$ cat src/rtl/mips_pkg.sv
// Shared MIPS encodings: ALU operation select, opcode/funct constants, controller FSM states.
package mips_pkg;

  typedef enum logic [2:0] {
    ALU_AND = 3'b000,
    ALU_OR  = 3'b001,
    ALU_ADD = 3'b010,
    ALU_SUB = 3'b110,
    ALU_SLT = 3'b111
  } alu_op_e;

  localparam logic [5:0] OpRtype = 6'b000000;
  localparam logic [5:0] OpAddi  = 6'b001000;
  localparam logic [5:0] OpLw    = 6'b100011;
  localparam logic [5:0] OpSw    = 6'b101011;

  localparam logic [5:0] FnAdd = 6'b100000;
  localparam logic [5:0] FnSub = 6'b100010;
  localparam logic [5:0] FnAnd = 6'b100100;
  localparam logic [5:0] FnOr  = 6'b100101;
  localparam logic [5:0] FnSlt = 6'b101010;

  typedef enum logic [1:0] {
    ClsRtype = 2'd0,
    ClsAddi  = 2'd1,
    ClsLw    = 2'd2,
    ClsSw    = 2'd3
  } instr_class_e;

  typedef enum logic [2:0] {
    StIdle   = 3'd0,
    StDecode = 3'd1,
    StExec   = 3'd2,
    StMem    = 3'd3,
    StWb     = 3'd4
  } state_e;

endpackage

$ cat src/rtl/mips_decoder.sv
// Combinational instruction decoder: maps opcode/funct to ALU select, datapath muxes and class.
module mips_decoder
  import mips_pkg::*;
(
  input  logic [31:0] instr,
  output logic [2:0]  alu_ctrl,
  output logic        alu_src,
  output logic        reg_dst,
  output logic        mem_to_reg,
  output logic [1:0]  instr_class,
  output logic        illegal
);

  logic [5:0] opcode;
  logic [5:0] funct;
  logic       unused_fields;

  assign opcode        = instr[31:26];
  assign funct         = instr[5:0];
  assign unused_fields = ^instr[25:6];

  always_comb begin
    alu_ctrl    = ALU_ADD;
    alu_src     = 1'b0;
    reg_dst     = 1'b0;
    mem_to_reg  = 1'b0;
    instr_class = ClsRtype;
    illegal     = 1'b0;
    case (opcode)
      OpRtype: begin
        reg_dst    = 1'b1;
        mem_to_reg = 1'b1;
        case (funct)
          FnAdd:   alu_ctrl = ALU_ADD;
          FnSub:   alu_ctrl = ALU_SUB;
          FnAnd:   alu_ctrl = ALU_AND;
          FnOr:    alu_ctrl = ALU_OR;
          FnSlt:   alu_ctrl = ALU_SLT;
          default: illegal  = 1'b1;
        endcase
      end
      OpAddi: begin
        alu_src     = 1'b1;
        mem_to_reg  = 1'b1;
        instr_class = ClsAddi;
      end
      OpLw: begin
        alu_src     = 1'b1;
        instr_class = ClsLw;
      end
      OpSw: begin
        alu_src     = 1'b1;
        instr_class = ClsSw;
      end
      default: illegal = 1'b1;
    endcase
  end

endmodule

$ cat src/rtl/mips_controller.sv
// Multi-cycle MIPS control FSM (IDLE/DECODE/EXEC/MEM/WB) with instruction capture.
// Optional MIPS_CTRL_ILLEGAL_TRAP_EN adds an 'illegal' pulse instead of retiring bad encodings as NOP.
module mips_controller
  import mips_pkg::*;
(
  input  logic        clk,
  input  logic        rst,
  input  logic        instr_valid,
  input  logic [31:0] instr_in,
  output logic        instr_ready,
  output logic [31:0] Instr,
  output logic        Reg_Dst,
  output logic        Reg_Write,
  output logic        Alu_Src,
  output logic        Mem_Write,
  output logic        Mem_Read,
  output logic        Mem_To_Reg,
  output logic [2:0]  Alu_Control,
  output logic        busy,
  output logic        done
`ifdef MIPS_CTRL_ILLEGAL_TRAP_EN
  ,
  output logic        illegal
`endif
);

  state_e      state_q, state_d;
  logic [31:0] instr_q;
  logic [2:0]  dec_alu_ctrl;
  logic        dec_alu_src, dec_reg_dst, dec_mem_to_reg, dec_illegal;
  logic [1:0]  dec_class;
  logic        accept, is_lw, is_sw, in_instr;

  mips_decoder u_decoder (
    .instr       (instr_q),
    .alu_ctrl    (dec_alu_ctrl),
    .alu_src     (dec_alu_src),
    .reg_dst     (dec_reg_dst),
    .mem_to_reg  (dec_mem_to_reg),
    .instr_class (dec_class),
    .illegal     (dec_illegal)
  );

  assign accept   = (state_q == StIdle) && instr_valid;
  assign is_lw    = (dec_class == ClsLw);
  assign is_sw    = (dec_class == ClsSw);
  assign in_instr = (state_q == StExec) || (state_q == StMem) || (state_q == StWb);

  always_ff @(posedge clk or negedge rst) begin
    if (!rst) begin
      state_q <= StIdle;
      instr_q <= '0;
    end else begin
      state_q <= state_d;
      if (accept) instr_q <= instr_in;
    end
  end

  always_comb begin
    state_d = state_q;
    unique case (state_q)
      StIdle:   if (accept) state_d = StDecode;
      StDecode: state_d = dec_illegal ? StIdle : StExec;
      StExec:   state_d = (is_lw || is_sw) ? StMem : StWb;
      StMem:    state_d = is_sw ? StIdle : StWb;
      StWb:     state_d = StIdle;
      default:  state_d = StIdle;
    endcase
  end

  // Strobes are decoded from the registered state and the captured word, so reset clears them at once.
  always_comb begin
    Instr       = instr_q;
    instr_ready = (state_q == StIdle);
    busy        = (state_q != StIdle);
    Alu_Src     = in_instr & dec_alu_src;
    Reg_Dst     = in_instr & dec_reg_dst;
    Mem_To_Reg  = in_instr & dec_mem_to_reg;
    Alu_Control = in_instr ? dec_alu_ctrl : 3'b000;
    Mem_Write   = (state_q == StMem) && is_sw;
    Mem_Read    = is_lw && ((state_q == StMem) || (state_q == StWb));
    Reg_Write   = (state_q == StWb);
    done        = (state_q == StWb) || ((state_q == StMem) && is_sw);
`ifdef MIPS_CTRL_ILLEGAL_TRAP_EN
    illegal     = (state_q == StDecode) && dec_illegal;
`else
    done        = done || ((state_q == StDecode) && dec_illegal);
`endif
  end

endmodule

$ cat config.mk
export PLATFORM = asap7
export DESIGN_NAME = mips_controller
export DESIGN_NICKNAME = d
export VERILOG_FILES = /design/src/rtl/mips_pkg.sv /design/src/rtl/mips_decoder.sv /design/src/rtl/mips_controller.sv
export SDC_FILE = /design/constraint.sdc
export NUM_CORES = 1
export LEC_CHECK = 0
export BUFFER_PORTS_ARGS = -buffer_cell BUFx2_ASAP7_75t_R
export CAP_MARGIN = 5
export CORE_ASPECT_RATIO = 0.5
export CORE_MARGIN = 0.5
export CORE_UTILIZATION = 50
export CORNER = BC
export CTS_CLUSTER_SIZE = 28
export DETAILED_ROUTE_END_ITERATION = 8
export GPL_TIMING_DRIVEN = 0
export PLACE_DENSITY = 0.81
export RECOVER_POWER = 100
export SYNTH_ARGS = -nofsm -noshare
export SYNTH_HDL_FRONTEND = slang
export SYNTH_SLANG_ARGS = --single-unit
$ cat constraint.sdc
# times in ps, capacitances in fF
create_clock -name clk -period 186 [get_ports clk]
set_clock_uncertainty 10 [all_clocks]
set_input_delay 18.6 -clock clk [delete_from_list [all_inputs] [get_ports clk]]
set_output_delay 18.6 -clock clk [all_outputs]
set_load 1 [all_outputs]
==> results of run 1 <==
what timing repair did:
| item | CTS | global route |
|---|---|---|
| setup buffers | 14 | 9 |
| resized for setup | 21 | 43 |
| pin swaps | 16 | 33 |
| hold endpoints to repair | 68 | 0 |
| endpoints found under the setup margin | 9 | 42 |
| hold buffers | 66 | 0 |
| gates cloned | 0 | 7 |
layout make-up:
class,instances,area (um^2),area share [%]
plain buffers,8,1.46,3.19
clock buffers,8,0.787,1.72
inverters,38,1.69,3.70
multi-input cells,108,11.8,25.8
flip-flops and latches,35,13.3,29.0
well taps,38,1.11,2.42
tie cells,35,1.53,3.35
repair buffers,172,14.1,30.8
synth_stat cells (all sizes together):
cell type / instances / share of area [%]
OR4: 1 / 0.38
DFFASRHQN: 35 / 49
OA222: 1 / 0.65
OR5: 1 / 0.43
INV: 38 / 6.2
OR3: 1 / 0.33
AND5: 1 / 0.43
OAI21: 1 / 0.43
NOR2: 33 / 11
AND2: 10 / 3.5
BUF: 9 / 5.7
OA21: 3 / 1.1
OR2: 2 / 0.65
AO32: 1 / 0.43
NOR3: 1 / 0.60
NAND2: 3 / 0.98
AO21: 38 / 14
AND4: 4 / 1.5
TIEHI: 1 / 0.16
AND3: 4 / 1.7
OA211: 2 / 0.87
state kept, by name (all words and copies together), names as in the netlist:
register	flops
Instr	32
state_q	3
worst max-delay path: cells and delay by family (launching register included):
kind / cells / cell delay, ps
simple gates: 3 / 73
flops: 1 / 48
compound gates: 1 / 21
buf+inv: 1 / 14
worst paths after layout:
check                      slack, ps  cells past startpoint          from              to
min in group clk                   5                      4  instr_in[11]       Instr[11]
max in group asynchronous        142                      2           rst       Instr[18]
hold reg to reg                   44                      2     Instr[11]       Instr[11]
setup reg to reg                  -8                      7    state_q[0]        Instr[6]
hold / removal                    -5                      2           rst       Instr[28]
setup / recovery                 -38                      5     Instr[26]  Alu_Control[2]
metal layers:
layer  track usage [%]  wire, um  vias up
M7                   0         0        -
M6                   0         0        0
M5                5.21        49        0
M4                3.24        83       72
M3                26.1       393      235
M2                23.8       247     1351
M1                   -         -      987
power groups by stage:
stage	sequential, mW	clock [mW]	combinational [mW]
finish	0.593	0.187	1.08
global route	0.599	0.195	1.11
CTS	0.573	0.184	0.911
detailed placement	0.596	0	0.756
global placement	0.593	0	0.749
floorplan	0.579	0	0.545
stage by stage:
step	cells	cell area, um^2	setup TNS (ps)	hold slack, ps
finish	442	45.7	-422	-4.57
global route	442	45.7	-601	-4.08
CTS	428	42.9	-321	0.460
detailed placement	340	35.2	-22.2	23.5
global placement	340	35.2	-16.7	23.4
floorplan	224	28.4	0	-8.30
cell families after synthesis:
kind of cell | count (synthesis) | share of synthesized area [%]
buffers and inverters | 47 | 11.9
flip-flops | 35 | 49.3
AO/OA/AOI/OAI | 46 | 17.4
AND/OR/NAND/NOR | 61 | 21.2
other | 1 | 0.163
==> metrics.csv, run 1 <==
metric,value,unit
CTS max path bufs,2,
Initial Util,50.9,%
Routed WL per cell,1.75,um
GRT Total Usage,11.9,%
crit end category,output pin,
1st-pass router iterations,4,
CTS Sinks,35,
GR Overflow Total,0,
total CTS buffers,5,
CP Class,flip-flop to output pin,
CTS tree,done,
worst-path maximum fanout,3,
Initial DRC Count,38,
most frequent cells in the layout,"BUFx2 (140), INVx1 (36), DFFASRHQNx1 (35), TIEHIx1 (35), AO21x2 (28)",
sequential area share after synthesis,49.3,%
placer congestion estimate,0.542,
HPWL after detailed placement,371,um
H-Tree Depth,2,
Slew headroom,63.0,%
final core occ,86.4,%
syn avg cell area,0.142,um^2
via count,2645,
cell area after synthesis,26.9,um^2
Clock power frac,10.1,%
CORE AREA,52.9,um^2
Final Hold Viols,5,
FMAX,4470,MHz
Die Wd,11.4,um
Die Height,6.19,um
fraction of layout cells with a size suffix above 1,63.1,%
worst hold path type,input pin to asynchronous set/reset pin,
Max Cap Viol,0,
YS warnings,1,
Sequential Power Share,31.9,%
Tot Pwr,1.86,mW
RSZ-0062 raised after global routing,yes,
pin count of the biggest net entering global routing,36,
"CTS clk-pin slew, worst paths",25,ps
WP data arrival,195,ps
power per cell area,40600,nW/um^2
Setup crit start kind,flip-flop,
post-route ant nets,0,
DRC viols,0,
synth-to-layout area growth,69.9,%
"most common cell after layout, fill and taps aside",BUFx2,
data required time of the worst path,157,ps
Gate Count Post-Synth,190,
status,"complete, but fails checks",
Yosys reg bits,35,
row cnt,19,
final setup margin,-37.9,ps
# diodes,0,
IO Pins,79,
Place WS,-13.9,ps
Sw Ratio,36.6,%
Root Driver,BUFx2,
static leakage,25.0,nW
# nets final,438,
final setup fails,42,
internal power,1.18,mW
final worst-path cycle share,120,%
CP max-delay cell,DFFASRHQNx1,
Fill cells,215,
power share of the combinational group,58.1,%
Yosys cell types,26,
number of I/O port buffers,78,
violated checks,"negative hold slack, negative setup slack",
CP peak stage delay,48,ps
die area,70.4,um^2
Sw Pwr,681,uW
Via density,5.98,
Clock Latency Late Sink,38,ps
vias in the first global route,2497,
first-pass GRT wire length,1030,um
worst slew pin tran,118,ps
fin. max-slew vios,0,
VDD IR max,17000,uV
post-layout minimum cycle time,224,ps
hold slack,-4.57,ps
Routed WL,774,um
crit path cell chain,AND5x2 > AND2x2 > OA211x2 > AND4x1 > BUFx3,
Power figures use the tool's default switching activity.
==> run 2, diff against run 1 <==
BUFFER_PORTS_ARGS = -buffer_cell BUFx4_ASAP7_75t_R   (was -buffer_cell BUFx2_ASAP7_75t_R)
==> run 2 against run 1 <==
  * The run ends with negative setup slack unresolved
  * Routed wire length is 17% higher
  * Non-clock buffer count is 3 lower
  * Utilization is 4.1 points higher
  * Sequential cell count stayed put
  * Critical path type unchanged
  * Highest routed layer unchanged
==> metrics.csv, run 2 (same netlist as run 1, synthesis figures left out) <==
metric,value,unit,change
# nets final,435,,-0.68%
number of I/O port buffers,78,,unchanged
placer congestion estimate,0.542,,-0.11%
final setup margin,-41.0,ps,-3.11 ps
DR WL M3,482,um,+23%
FMAX,4410,MHz,-1.4%
largest delay contributor family on the critical path,simple AND/OR/NAND/NOR gates,,
final setup fails,44,,+4.8%
crit path cell chain,AND5x2 > AND2x2 > OA211x2 > AND4x1 > BUFx4f,,
post-layout minimum cycle time,227,ps,+3.11 ps
CP bufs+invs,1,,unchanged
Max Cap Viol,0,,unchanged
crit end category,output pin,,
Routed WL,908,um,+17%
first-pass GRT wire length,1060,um,+3.0%
Setup crit start kind,flip-flop,,
fin. max-slew vios,0,,unchanged
fraction of layout cells with a size suffix above 1,61.8,%,-1.4 points
worst hold path type,input pin to flip-flop,,
most frequent cells in the layout,"BUFx2 (73), BUFx4 (66), INVx1 (36)",,
Via density,6.54,,+9.2%
synth-to-layout area growth,77.9,%,
Slew headroom,64.4,%,+1.4 points
M4 WL,116,um,+40%
Die Wd,11.4,um,unchanged
status,"complete, but fails checks",,
GR Overflow Total,0,,unchanged
violated checks,negative setup slack,,
final worst-path cycle share,122,%,+1.7 points
Initial DRC Count,91,,+140%
Post-Layout Cell Count,438,,-0.90%
pin count of the biggest net entering global routing,36,,unchanged
Tot Pwr,1.98,mW,+6.3%
Fill cells,173,,-20%
CP peak stage delay,50,ps,about the same
VDD IR max,22300,uV,+31%
GRT Total Usage,12.3,%,+0.44 points
1st-pass router iterations,2,,-2
row cnt,19,,unchanged
vias in the first global route,2466,,-1.2%
Die Height,6.19,um,unchanged
Root Driver,BUFx2,,
CTS Sinks,35,,unchanged
worst-path maximum fanout,3,,unchanged
Final Hold Viols,0,,-5
data required time of the worst path,157,ps,about the same
area of the multi-input gates,11.7,um^2,-0.99%
total CTS buffers,5,,unchanged
post-route ant nets,0,,unchanged
"CTS clk-pin slew, worst paths",25,ps,about the same
Initial Util,50.9,%,unchanged
IO Pins,79,,unchanged
dpl cells,340,,unchanged
worst slew pin tran,114,ps,-4.48 ps
CTS max path bufs,2,,unchanged
Seq. cell area,13.3,um^2,unchanged
"most common cell after layout, fill and taps aside",BUFx2,,
CP max-delay cell,DFFASRHQNx1,,
final core occ,90.5,%,+4.1 points
static leakage,27.6,nW,+10%
Clock Latency Late Sink,39,ps,about the same
Routed WL per cell,2.07,um,+18%
WL M2,261,um,+5.7%
power per cell area,41300,nW/um^2,+1.6%
max FFs per register,32,,unchanged
DRC viols,0,,unchanged
CTS tree,done,,
RSZ-0062 raised after global routing,yes,,
WP data arrival,198,ps,+3 ps
CORE AREA,52.9,um^2,unchanged
CP Class,flip-flop to output pin,,
H-Tree Depth,2,,unchanged
die area,70.4,um^2,unchanged
hold slack,9.33,ps,+13.9 ps
# diodes,0,,unchanged
via count,2863,,+8.2%
HPWL after detailed placement,392,um,+5.6%
[run 2: cell count changes in the layout (fill, tap and decap cells not counted), sizes merged]
cell | previous run | this run
BUF | 188 | 184
[run 2: area by class of cell]
class                           instances  share of cell area, %
Buffer                                  8                   3.05
Clock buffer                            7                   1.61
Inverter                               38                   3.53
Multi-Input combinational cell        108                   24.4
Sequential cell                        35                   27.7
Tap cell                               38                   2.31
Tie cell                               35                   3.20
Timing Repair Buffer                  169                   34.2
[run 2: what timing repair did]
action	CTS	global route
hold buffers	54	13
pin swaps	19	28
hold endpoints to repair	68	13
endpoints found under the setup margin	10	44
setup buffers	13	5
gates cloned	0	7
resized for setup	25	44
[run 2: metal layers]
layer / track usage [%] / up-vias / share of wire (%)
M4: 2.89 / 76 / 13
M5: 4.55 / 0 / 5.3
M1: - / 981 / -
M7: 0 / - / 0
M6: 0 / 0 / 0
M3: 28.7 / 331 / 53
M2: 24.1 / 1475 / 29
[run 2: worst reg2reg max path, delay by kind of cell (launching register included)]
| family | cells | stage delay, ps |
|---|---|---|
| and+or+nand+nor | 3 | 55 |
| AOI/OAI and AO/OA | 1 | 14 |
| buffers and inverters | 3 | 57 |
| DFF | 1 | 57 |
[run 2: power breakdown]
group	switching [mW]	internal, mW	leakage, nW
clock network	0.0986	0.0967	0.598
logic	0.459	0.725	23.0
registers	0.140	0.457	3.99
[run 2: worst paths after layout]
| path | endpoint | cells after the start | startpoint | slack (ps) |
|---|---|---|---|---|
| worst max register to register | Instr[0] | 7 | state_q[1] | -20 |
| worst max-delay path | Alu_Control[2] | 5 | Instr[28] | -41 |
| max in group asynchronous | Instr[6] | 3 | rst | 125 |
| worst min-delay path | Instr[23] | 4 | instr_in[23] | 9 |
| worst min register to register | Instr[6] | 2 | Instr[6] | 45 |
| min in group asynchronous | Instr[27] | 3 | rst | 17 |
[run 2: stage by stage]
stage	setup slack, ps	TNS, ps	cell area (um^2)
6_report	-41.0	-786	47.9
5_1_grt	-44.2	-928	47.9
4_1_cts	-36.5	-605	44.2
3_5_place_dp	-17.0	-33.5	37.5
3_3_place_gp	-15.5	-29.4	37.5
2_1_floorplan	8.09	0	28.4
